**config.mk**
```make
export PLATFORM = asap7
export DESIGN_NAME = link_queue_controller
export DESIGN_NICKNAME = d
export VERILOG_FILES = /design/src/rtl/link_queue_controller.sv
export SDC_FILE = /design/constraint.sdc
export NUM_CORES = 1
export LEC_CHECK = 0
export BUFFER_PORTS_ARGS = -buffer_cell BUFx2_ASAP7_75t_R
export CORE_AREA = 1.2 1.2 20.7 20.9
export CORNER = BC
export CTS_BUF_LIST = BUFx8_ASAP7_75t_R
export CTS_CLUSTER_SIZE = 20
export DETAILED_ROUTE_END_ITERATION = 7
export DIE_AREA = 0 0 21.9 22.1
export PLACE_DENSITY = 0.71
export REMOVE_ABC_BUFFERS = 1
export SLEW_MARGIN = 25
export SYNTH_ARGS = -nofsm -noshare
export SYNTH_HDL_FRONTEND = slang
export SYNTH_SLANG_ARGS = --single-unit
```
**constraint.sdc**
```tcl
# times in ps, capacitances in fF
create_clock -name clk -period 335 [get_ports clk]
set_clock_uncertainty 20 [all_clocks]
set_input_delay 50.25 -clock clk [delete_from_list [all_inputs] [get_ports clk]]
set_output_delay 50.25 -clock clk [all_outputs]
set_load 1 [all_outputs]
```
**src/rtl/link_queue_controller.sv**
```systemverilog
// Paged multi-queue controller over an external single-port RAM.
// Free list and per-queue lists share one next_ptr table of page links.
module link_queue_controller #(
  parameter  int QID_WIDTH      = 2,
  parameter  int PAGE_NUM_LOG   = 4,
  parameter  int PAGE_WORDS_LOG = 3,
  parameter  int DATA_WIDTH     = 8,
  localparam int QUEUE_NUM      = 2**QID_WIDTH,
  localparam int PAGE_NUM       = 2**PAGE_NUM_LOG,
  localparam int ADDR_WIDTH     = PAGE_NUM_LOG+PAGE_WORDS_LOG
) (
  input  logic                    clk,
  input  logic                    rst_n,
  input  logic                    wr_start,
  input  logic [QID_WIDTH-1:0]    wr_qid,
  input  logic                    wr_data_valid,
  input  logic [DATA_WIDTH-1:0]   wr_data,
  output logic                    wr_data_ready,
  input  logic                    rd_start,
  input  logic [QID_WIDTH-1:0]    rd_qid,
  output logic                    rd_data_valid,
  output logic [DATA_WIDTH-1:0]   rd_data,
  output logic                    rd_last,
  output logic                    ram_we,
  output logic [ADDR_WIDTH-1:0]   ram_addr,
  output logic [DATA_WIDTH-1:0]   ram_wdata,
  input  logic [DATA_WIDTH-1:0]   ram_rdata,
  output logic                    busy,
  output logic                    init_done,
  output logic [QUEUE_NUM-1:0]    q_empty,
  output logic [PAGE_NUM_LOG:0]   free_count,
  output logic                    err_wr,
  output logic                    err_rd
);
  localparam int PW = PAGE_NUM_LOG;
  localparam int WW = PAGE_WORDS_LOG;
  localparam logic [PW-1:0] P_ONE  = PW'(1);
  localparam logic [PW-1:0] P_LAST = '1;
  localparam logic [WW-1:0] W_ONE  = WW'(1);
  localparam logic [WW-1:0] W_LAST = '1;
  localparam logic [PW:0]   C_ONE  = (PW+1)'(1);
  localparam logic [PW:0]   C_FULL = (PW+1)'(PAGE_NUM);

  typedef enum logic [2:0] {
    S_INIT, S_IDLE, S_WRITE, S_LINK, S_READ, S_FREE
  } state_e;

  state_e state_q, state_d;

  logic [PW-1:0] nxt_q   [PAGE_NUM];
  logic [PW-1:0] qhead_q [QUEUE_NUM];
  logic [PW-1:0] qtail_q [QUEUE_NUM];
  logic [PW:0]   qcnt_q  [QUEUE_NUM];
  logic [PW-1:0] fhead_q, ftail_q;
  logic [PW:0]   fcnt_q;
  logic [PW-1:0] init_q, page_q;
  logic [WW-1:0] word_q;
  logic [QID_WIDTH-1:0] qid_q;
  logic                  ram_we_q;
  logic [ADDR_WIDTH-1:0] ram_addr_q;
  logic [DATA_WIDTH-1:0] ram_wdata_q;
  logic rd_iss_q, rd_iss_last_q;
  logic rd_vld_q, rd_last_q;
  logic err_wr_q, err_rd_q, init_done_q;
  logic rd_ok, wr_ok, beat;

  assign rd_ok = rd_start && (qcnt_q[rd_qid] != '0);
  assign wr_ok = wr_start && (fcnt_q != '0);
  assign beat  = (state_q == S_WRITE) && wr_data_valid;

  always_ff @(posedge clk or negedge rst_n) begin
    if (!rst_n) state_q <= S_INIT;
    else        state_q <= state_d;
  end

  always_comb begin
    state_d = state_q;
    unique case (state_q)
      S_INIT:  if (init_q == P_LAST) state_d = S_IDLE;
      S_IDLE: begin
        if (rd_ok)      state_d = S_READ;
        else if (wr_ok) state_d = S_WRITE;
      end
      S_WRITE: if (beat && word_q == W_LAST) state_d = S_LINK;
      S_LINK:  state_d = S_IDLE;
      S_READ:  if (word_q == W_LAST) state_d = S_FREE;
      S_FREE:  state_d = S_IDLE;
      default: state_d = S_INIT;
    endcase
  end

  always_ff @(posedge clk or negedge rst_n) begin
    if (!rst_n) begin
      for (int i = 0; i < PAGE_NUM; i++) nxt_q[i] <= '0;
      for (int i = 0; i < QUEUE_NUM; i++) begin
        qhead_q[i] <= '0;
        qtail_q[i] <= '0;
        qcnt_q[i]  <= '0;
      end
      fhead_q       <= '0;
      ftail_q       <= '0;
      fcnt_q        <= '0;
      init_q        <= '0;
      page_q        <= '0;
      word_q        <= '0;
      qid_q         <= '0;
      ram_we_q      <= 1'b0;
      ram_addr_q    <= '0;
      ram_wdata_q   <= '0;
      rd_iss_q      <= 1'b0;
      rd_iss_last_q <= 1'b0;
      rd_vld_q      <= 1'b0;
      rd_last_q     <= 1'b0;
      err_wr_q      <= 1'b0;
      err_rd_q      <= 1'b0;
      init_done_q   <= 1'b0;
    end else begin
      ram_we_q      <= 1'b0;
      rd_iss_q      <= 1'b0;
      rd_iss_last_q <= 1'b0;
      rd_vld_q      <= rd_iss_q;
      rd_last_q     <= rd_iss_last_q;
      err_wr_q      <= 1'b0;
      err_rd_q      <= 1'b0;
      unique case (state_q)
        S_INIT: begin
          nxt_q[init_q] <= init_q + P_ONE;
          init_q        <= init_q + P_ONE;
          if (init_q == P_LAST) begin
            fhead_q     <= '0;
            ftail_q     <= P_LAST;
            fcnt_q      <= C_FULL;
            init_done_q <= 1'b1;
          end
        end
        S_IDLE: begin
          word_q   <= '0;
          err_rd_q <= rd_start && !rd_ok;
          err_wr_q <= wr_start && !wr_ok && !rd_ok;
          if (rd_ok) begin
            qid_q  <= rd_qid;
            page_q <= qhead_q[rd_qid];
          end else if (wr_ok) begin
            qid_q   <= wr_qid;
            page_q  <= fhead_q;
            fhead_q <= nxt_q[fhead_q];
            fcnt_q  <= fcnt_q - C_ONE;
          end
        end
        S_WRITE: begin
          if (wr_data_valid) begin
            ram_we_q    <= 1'b1;
            ram_addr_q  <= {page_q, word_q};
            ram_wdata_q <= wr_data;
            word_q      <= word_q + W_ONE;
          end
        end
        S_LINK: begin
          if (qcnt_q[qid_q] == '0) qhead_q[qid_q] <= page_q;
          else nxt_q[qtail_q[qid_q]] <= page_q;
          qtail_q[qid_q] <= page_q;
          qcnt_q[qid_q]  <= qcnt_q[qid_q] + C_ONE;
        end
        S_READ: begin
          ram_addr_q    <= {page_q, word_q};
          rd_iss_q      <= 1'b1;
          rd_iss_last_q <= (word_q == W_LAST);
          word_q        <= word_q + W_ONE;
        end
        S_FREE: begin
          qhead_q[qid_q] <= nxt_q[page_q];
          qcnt_q[qid_q]  <= qcnt_q[qid_q] - C_ONE;
          // an empty free list has a stale head, so the page becomes it
          if (fcnt_q == '0) fhead_q <= page_q;
          else nxt_q[ftail_q] <= page_q;
          ftail_q <= page_q;
          fcnt_q  <= fcnt_q + C_ONE;
        end
        default: ;
      endcase
    end
  end

  always_comb begin
    q_empty = '0;
    for (int i = 0; i < QUEUE_NUM; i++) q_empty[i] = (qcnt_q[i] == '0);
  end

  assign busy          = (state_q != S_IDLE);
  assign wr_data_ready = (state_q == S_WRITE);
  assign rd_data_valid = rd_vld_q;
  assign rd_last       = rd_last_q;
  assign rd_data       = rd_vld_q ? ram_rdata : '0;
  assign ram_we        = ram_we_q;
  assign ram_addr      = ram_addr_q;
  assign ram_wdata     = ram_wdata_q;
  assign init_done     = init_done_q;
  assign free_count    = fcnt_q;
  assign err_wr        = err_wr_q;
  assign err_rd        = err_rd_q;
endmodule

```
# ---- Word-level counts from Yosys, hierarchy flattened
# Cells that the tools add are included.
dict set report totals {
  ff_bits 168
  output_inout_bits 40
  word_cells 204
}
dict set report classes {
  eq_ne 19
  order_cmp 11
  n_reduce_logical 41
  n_bitwise 7
  addsub 6
  mux 74
}
# cell count
set ops {}
lappend ops {{64-bit bitwise mux} 3}
lappend ops {{64-bit one-hot mux with 3 select lines} 1}
lappend ops {{64-bit two-way mux} 2}
lappend ops {{4-bit two-way mux} 19}
lappend ops {{16-bit bitwise mux} 3}
lappend ops {{4-bit demux with 4-bit select} 3}
lappend ops {{20-bit bitwise mux} 2}
lappend ops {{5-bit two-way mux} 8}
lappend ops {{20-bit one-hot mux with 2 select lines} 1}
lappend ops {{4-bit binary-select mux with 4-bit select} 2}
lappend ops {{16-bit one-hot mux with 2 select lines} 1}
lappend ops {{5-bit zero test} 6}
lappend ops {{5-bit greater-or-equal comparator, second input constant} 5}
lappend ops {{4-bit NOT with 5-bit output} 5}
lappend ops {{5-bit binary-select mux with 2-bit select} 2}
lappend ops {{3-bit two-way mux} 6}
lappend ops {{2-bit != test, second input constant} 9}
lappend ops {{4-bit binary-select mux with 2-bit select} 2}
lappend ops {{16-bit two-way mux} 1}
lappend ops {{5-bit by 1-bit < comparator with 1-bit output, second input constant} 3}
lappend ops {{3-bit one-hot mux with 5 select lines} 1}
lappend ops {{5-bit one-hot mux with 3 select lines} 1}
lappend ops {{7-bit one-hot mux with 2 select lines} 1}
lappend ops {{2-bit AND reduction} 7}
lappend ops {{33 further kinds} 64}

# ---- Depth between registers and ports, before layout
# Gate-level depths: netlist of run 1.
dict set report depth {
  ltp_word 12
  mapped_depth 13
  ltp_nobuf 10
}

# ---- Worst setup path after synthesis of run 1
# OpenSTA, ideal clock, no wires.
dict set report synth_timing {
  path_kind {reg-to-reg}
  from {reg state_q[2]}
  to {reg fcnt_q[4], in the netlist free_count[4]}
  setup_ps 15.0
  stages_incl_launch_ff 13
  setup_slack_ps 9.9
  required_time_ps 300.0
  arrival_time_ps 290.1
  cell_sequence {DFFASRHQNx1 > OR3x1 > BUFx2 > INVx1 > BUFx2 > BUFx3 > FAx1 > INVx1 > AND3x1 > AO21x1 > OA211x2 > XNOR2x2 > NAND2x1}
}
dict set report synth_between {
  elab_chain_cells 3
  elab_cells_between_ends 9
  classes_between {eq/ne: 5; mux: 1; reduce/logical: 3}
}
# item line
set synth_lines {}
lappend synth_lines {{start: declaration} 48} ;# state_e state_q, state_d;
lappend synth_lines {{start signal: assignment} 73} ;# else state_q <= state_d;
lappend synth_lines {{3-bit by 1-bit equality test with 1-bit output, or another cell as far along} 125} ;# unique case (state_q)
lappend synth_lines {{2-bit != test (no source line) or 3-bit nonzero test (tied branches)} n/a}
lappend synth_lines {{4-bit AND reduction (no source line)} n/a}
lappend synth_lines {{end signal: assignment} 147} ;# fcnt_q <= fcnt_q - C_ONE;
lappend synth_lines {{end signal: assignment} 177} ;# fcnt_q <= fcnt_q + C_ONE;
lappend synth_lines {{end: declaration} 55} ;# logic [PW:0] fcnt_q;
# Several ways; a longest one is shown, not always the timed one.
# A chain may end at the register's enable or synchronous reset.

# ---- Worst setup path after layout of run 1
dict set report layout_timing {
  from {reg qid_q[1]}
  to {reg nxt_q[39] (netlist bit)}
}
dict set report layout_between {
  elab_chain_cells 12
  elab_cells_between_ends 19
  classes_between {order compare: 2; eq/ne: 1; mux: 11; bitwise: 2; reduce/logical: 3}
}
# item line
set layout_lines {}
lappend layout_lines {{start: declaration} 58} ;# logic [QID_WIDTH-1:0] qid_q;
lappend layout_lines {{start signal: assignment} 141} ;# qid_q <= rd_qid;
lappend layout_lines {{start signal: assignment} 144} ;# qid_q <= wr_qid;
lappend layout_lines {{2-bit NOT with 3-bit output (not written as such) *} {159, 160}}
lappend layout_lines {{4-bit binary-select mux with 2-bit select} 160} ;# else nxt_q[qtail_q[qid_q]] <= page_q;
lappend layout_lines {{4-bit two-way mux (not written as such) (2 in a row)} 160}
lappend layout_lines {{4-bit NOT with 5-bit output (not written as such)} 160}
lappend layout_lines {{5-bit greater-or-equal comparator (not written as such) or 5-bit by 1-bit < comparator with 1-bit output (tied branches)} 160}
lappend layout_lines {{1-bit logical AND (not written as such)} 160}
lappend layout_lines {{4-bit two-way mux (not written as such)} 160}
lappend layout_lines {{4-bit demux with 4-bit select} 160}
lappend layout_lines {{64-bit bitwise mux} 160}
lappend layout_lines {{64-bit two-way mux} 159} ;# if (qcnt_q[qid_q] == '0) qhead_q[qid_q] <= page_q;
lappend layout_lines {{64-bit one-hot mux with 3 select lines} 125}
lappend layout_lines {{end signal: indexed assignment} 127} ;# nxt_q[init_q] <= init_q + P_ONE;
lappend layout_lines {{end signal: indexed assignment} 160}
lappend layout_lines {{end signal: indexed assignment} 175} ;# else nxt_q[ftail_q] <= page_q;
lappend layout_lines {{end: declaration} 50} ;# logic [PW-1:0] nxt_q [PAGE_NUM];
# Every way passes the cells marked *; elsewhere a longest branch is shown, timed or not. The select of a mux whose other input is x is not followed.

==> out/qor.yml, run 1 <==
drt:
  wl_m3_mm: 2.10
  viasPerCell: 8.25
  drc: 0
  num_vias: 13149
  wirelength_mm: 4.17
  post_drt_wl_per_cell_microns: 2.62
  wl_m4_microns: 524
  wirelength_m2_mm: 1.45
  ant_nets: 0
  drt_first_pass_iters: 4
  first_iter_violations: 384
final_layout:
  fin_area_sq_um: 186
  mostFrequentLayoutCells: "DFFASRHQNx1 (168), TIEHIx1 (168), INVx1 (131), NAND2x1 (127), OA21x2 (115)"
  syn2layout_area_growth_pct: 10.4
  utilization: 0.492
  antenna_cells: 0
  drive_above_1_share: 0.337
  final_nets: 1465
  num-fill-cells: 1872
worst_setup_path:
  crit_path_start_kind: "register"
  path_buf_inv: 1
  critPathMaxStageDelay_ps: 52
  crit_chain: "INVx3 -> AOI211x1 -> OR4x1 -> OA31x2 -> NAND2x2 -> OA31x2"
  path_common_cell: "OA31x2"
  critPathTopFamily: "compound AO/OA/AOI/OAI gates"
  reg2regPathDepth: 6
  cp-end-kind: "register"
  criticalPathCategory: "reg -> reg"
  required_ps: 350
  critPathMaxFanout: 30
  rrSetupSlack_ps: 15
  timing.rr.start: "qid_q[1]"
  r2r-end: "nxt_q[39]"
  slowest_stage: "DFFASRHQNx1"
  startpoint: "qid_q[1]"
  cp.arrival_ps: 335
synth:
  ys_seq_area_frac: 0.378
  synth_ff_type: "DFFASRHQNx1"
  synth_top_area_share: 0.378
  yosysWarnings: 1
  synth_area_leaders: "DFFASRHQNx1 (38%), OA21x2 (7.0%), NAND2x1 (6.6%), OA211x2 (5.8%), AO21x1 (4.9%)"
  synth_cells: 1232
  syn_area_sq_um: 168
  synth_area_leader_cell: "DFFASRHQNx1"
  synthArstFlopShare: 1.00
  yosys_register_bits: 168
  ys_types: 45
  syn_avg_cell_area_sq_um: 0.137
grt:
  first_global_vias: 11292
  grt_max_degree: 63
  grt_pass1_wl_mm: 6.29
  track_usage: 0.102
  grt_overflow_total: 0
power:
  power_switching_uw: 2380
  combinationalPowerShare: 0.621
  swShare: 0.458
  p_clk_frac: 0.109
  power_uw: 5190
  powerDensity_nw_per_um2: 27900
  peakVddDrop_uv: 9330
  p_int_uw: 2810
  pwr-share-seq: 0.271
  p_leak_uw: 0.0960
timing:
  drv_slew: 0
  slew_headroom: 0.608
  setup_tns_ps: 0
  hold_ws_ps: 2.72
  tightest_slew_ps: 125
  hold_viol: 0
  fmax_mhz: 3120
  period_needed_ps: 320
  setup_viol: 0
  grt_setup_unrepaired: "no"
  fin_crit_sh: 0.955
hold_path:
  hold_path_class: "in -> reg"
  hold_end: "err_rd"
  min_from: "rd_start"
  hold_depth: 3
cts:
  cts.clk_slew.worst_paths_ps: 15
  cts_tree: "done"
  cts_buffers: 17
  htree_levels: 4
  root_buffer: "BUFx8"
  clkLatencyLatePin_ps: 50
  cts_buffer_depth: 2
  cts.sinks: 168
  postCtsSetupRepairBufs: 0
die:
  die_h_microns: 22.1
  std_cell_rows: 72
  dieArea_sq_um: 484
  die_x_microns: 21.9
  core-area_sq_um: 378
  num_io_pins: 65
  start_util: 0.446
placed_design:
  dpl.hpwl_mm: 3.03
  io_buffers: 64
  gp_congestion: 0.618
  dpl_cell_area_sq_um: 181
flow_run:
  max_cap_violations: 0
run_status:
  status: "completed"
[cells by family after synthesis]
| family | share of synthesized area |
|---|---|
| AOI/OAI and AO/OA | 0.355 |
| and+or+nand+nor | 0.175 |
| buffers and inverters | 0.0759 |
| xor gates and xnor gates | 0.0133 |
| other | 0.000260 |
| adders and majority gates | 0.00242 |
| DFF | 0.378 |
[cells in the mapped netlist, drive strengths merged, types with 27 or more instances]
master / instances
OA21: 115
AND2: 58
OR3: 39
INV: 131
OAI21: 36
OA211: 84
AO21: 94
NAND2: 128
AOI21: 32
AO32: 27
DFFASRHQN: 168
BUF: 88
[power by group through the flow]
stage               sequential [uW]  combinational (uW)  clock, uW
CTS                            1400                3180        571
finish                         1410                3220        563
global route                   1420                3330        590
detailed placement             1420                3170          0
floorplan                      1520                2490          0
global placement               1420                3150          0
[timing repair]
| action | 4_1_cts | 5_1_grt |
|---|---|---|
| gates resized for setup | 0 | 1 |
| endpoints found under the hold margin | 25 | 0 |
| hold buffers | 13 | 0 |
| setup endpoints to repair | 0 | 1 |
[flip-flops by register name (all words and copies together) (netlist names)]
register	flops
nxt_q	64
qcnt_q	20
qhead_q	16
qtail_q	16
ram_wdata	8
ram_addr	7
free_count	5
fhead_q	4
ftail_q	4
init_q	4
page_q	4
state_q	3
word_q	3
qid_q	2
err_rd	1
err_wr	1
init_done	1
ram_we	1
rd_data_valid	1
rd_iss_last_q	1
rd_iss_q	1
rd_last	1
[worst reg2reg max path, stage by stage (launching register included)]
cell	delay [ps]
DFFASRHQNx1	52
INVx3	37
AOI211x1	32
OR4x1	44
OA31x2	40
NAND2x2	54
OA31x2	27
[worst max-delay path by stage]
stage / end / slack, ps / depth (start not counted)
after global routing: nxt_q[39] / 13 / 6
final: nxt_q[39] / 15 / 6
after CTS: busy / 10 / 5
after floorplan: free_count[4] / -107 / 9
after global placement: nxt_q[39] / 35 / 6
after detailed placement: nxt_q[39] / 31 / 6
[cell type report]
| class | count | area [sq um] | area share |
|---|---|---|---|
| Clock buffer | 19 | 3.32 | 0.0179 |
| Clock inverter | 11 | 0.904 | 0.00486 |
| Inverter | 131 | 5.77 | 0.0310 |
| Multi-Input combinational cell | 844 | 91.9 | 0.494 |
| Sequential cell | 168 | 63.7 | 0.342 |
| Tap cell | 144 | 4.20 | 0.0226 |
| Tie cell | 168 | 7.35 | 0.0395 |
| Timing Repair Buffer | 108 | 8.81 | 0.0474 |
[through the flow]
stage | std cells | setup slack [ps]
after floorplan | 1311 | -107
after global placement | 1550 | 34.9
after detailed placement | 1550 | 31.3
after CTS | 1593 | 9.96
after global routing | 1593 | 13.3
final | 1593 | 15.0
[metal layers]
layer	share of wire	track usage
M2	0.35	0.241
M3	0.50	0.214
M4	0.13	0.0235
M5	0.022	0.0200
M6	0	0
M7	0	0
Note: power is estimated with default switching activity, not from simulation.
==> inputs of run 2 (changes only) <==
- SETUP_SLACK_MARGIN: default -> 30.0
==> out/qor.yml, run 2 (same netlist as run 1, synthesis figures left out) <==
grt:
  first_global_vias: 11308
  grt_max_degree: 63
  grt_overflow_total: 0
  track_usage: 0.103
  grt_pass1_wl_mm: 6.30
worst_setup_path:
  criticalPathCategory: "reg -> reg"
  cp.arrival_ps: 311
  crit_path_start_kind: "register"
  r2r-end: "nxt_q[12]"
  required_ps: 348
  startpoint: "qid_q[1]"
  reg2regPathDepth: 8
  timing.rr.start: "qid_q[1]"
  rrSetupSlack_ps: 37
  critPathMaxFanout: 18
  cp-end-kind: "register"
final_layout:
  mostFrequentLayoutCells: "DFFASRHQNx1 (168), TIEHIx1 (168), INVx1 (130), NAND2x1 (127), OA21x2 (115)"
  final_nets: 1476
  syn2layout_area_growth_pct: 11.1
  num-fill-cells: 1868
  largest_reg_flops: 64
  top_regs: "nxt_q: 64 flops, qcnt_q: 20 flops"
  top_register: "nxt_q"
  fin_area_sq_um: 187
  multi_input_area_sq_um: 92.2
  drive_above_1_share: 0.346
  seq_area_sq_um: 63.7
  antenna_cells: 0
power:
  p_leak_uw: 0.0971
  powerDensity_nw_per_um2: 28100
  power_uw: 5260
  peakVddDrop_uv: 9530
timing:
  fin_crit_sh: 0.890
  grt_setup_unrepaired: "no"
  slew_headroom: 0.598
  fmax_mhz: 3360
  tightest_slew_ps: 129
  hold_ws_ps: 2.76
  hold_viol: 0
  drv_slew: 0
  period_needed_ps: 298
  setup_viol: 0
die:
  start_util: 0.446
  die_h_microns: 22.1
  num_io_pins: 65
  core-area_sq_um: 378
  dieArea_sq_um: 484
  std_cell_rows: 72
  die_x_microns: 21.9
drt:
  wirelength_m2_mm: 1.48
  wl_m3_mm: 2.13
  num_vias: 13270
  post_drt_wl_per_cell_microns: 2.64
  drt_first_pass_iters: 4
  wirelength_mm: 4.23
  viasPerCell: 8.27
  ant_nets: 0
  first_iter_violations: 402
  highest_layer: "M5"
  drc: 0
  wl_m4_microns: 527
hold_path:
  min_from: "rd_start"
  hold_depth: 3
  hold_path_class: "in -> reg"
  hold_end: "err_rd"
cts:
  cts_buffer_depth: 2
  cts_buffers: 17
  cts.sinks: 168
  clkLatencyLatePin_ps: 51
  root_buffer: "BUFx8"
  cts.clk_slew.worst_paths_ps: 14
  htree_levels: 4
  cts_tree: "done"
placed_design:
  dpl.hpwl_mm: 3.03
  io_buffers: 64
  dpl_cell_area_sq_um: 181
  gp_congestion: 0.618
flow_run:
  max_cap_violations: 0
run_status:
  status: "completed"
[run 2: changes by cell type in the layout (fill, tap and decap cells not counted)]
cell,change
OR4x2,+4
OA31x2,+1
BUFx3,+10
INVx3,-1
OR4x1,-4
INVx1,-1
INVx4,+1
INVx2,+1
[run 2: where the power goes]
group | total [uW] | internal (uW) | switching [uW] | leakage, uW
logic | 3290 | 1480 | 1810 | 0.0749
registers | 1400 | 1100 | 307 | 0.0187
clock network | 565 | 275 | 291 | 0.00354
total | 5260 | 2850 | 2410 | 0.0971
[run 2: per-layer routing]
layer | up-vias | track usage
M1 | 4675 | -
M5 | 0 | 0.0202
M3 | 1134 | 0.214
M6 | 0 | 0
M2 | 7364 | 0.241
M4 | 97 | 0.0234
M7 | - | 0
[run 2: cell type report]
| cell class | count | share of cell area |
|---|---|---|
| clock inverter | 11 | 0.00483 |
| sequential | 168 | 0.340 |
| multi-input combinational | 845 | 0.493 |
| clock buffer | 19 | 0.0178 |
| timing repair buffer | 118 | 0.0517 |
| tie | 168 | 0.0393 |
| tap | 144 | 0.0224 |
| inverter | 131 | 0.0310 |
[run 2: worst max-delay path by stage]
stage                    end  slack (ps)  depth (start not counted)
2_1_floorplan  free_count[4]        -107                          9
3_3_place_gp       nxt_q[39]          35                          6
3_5_place_dp       nxt_q[39]          31                          6
4_1_cts            nxt_q[39]          30                          7
5_1_grt            nxt_q[12]          31                          8
6_report           nxt_q[12]          37                          8
[run 2: through the flow]
stage / TNS [ps] / util / setup WS [ps] / std cells
floorplan: -3616 / - / -107 / 1311
global placement: 0 / 0.478 / 34.9 / 1550
detailed placement: 0 / 0.478 / 31.3 / 1550
CTS: 0 / 0.493 / 30.2 / 1597
global route: 0 / 0.495 / 31.0 / 1604
finish: 0 / 0.495 / 37.0 / 1604
[run 2: worst max-delay path, cell delays in order, from the launching register on]
cell         delay [ps]
DFFASRHQNx1          53
BUFx3                30
NAND2x1               8
OA211x2              34
OR4x2                44
BUFx6f               21
OA33x2               32
OA21x2               21
AOI22x1              10
[run 2: timing repair]
action                                  4_1_cts  5_1_grt
pin swaps                                     0        3
hold buffers                                 13        0
cloned                                        0        1
hold endpoints to repair                     25        0
setup buffers                                 4        6
endpoints found under the setup margin        2       35
gates resized for setup                       3        4
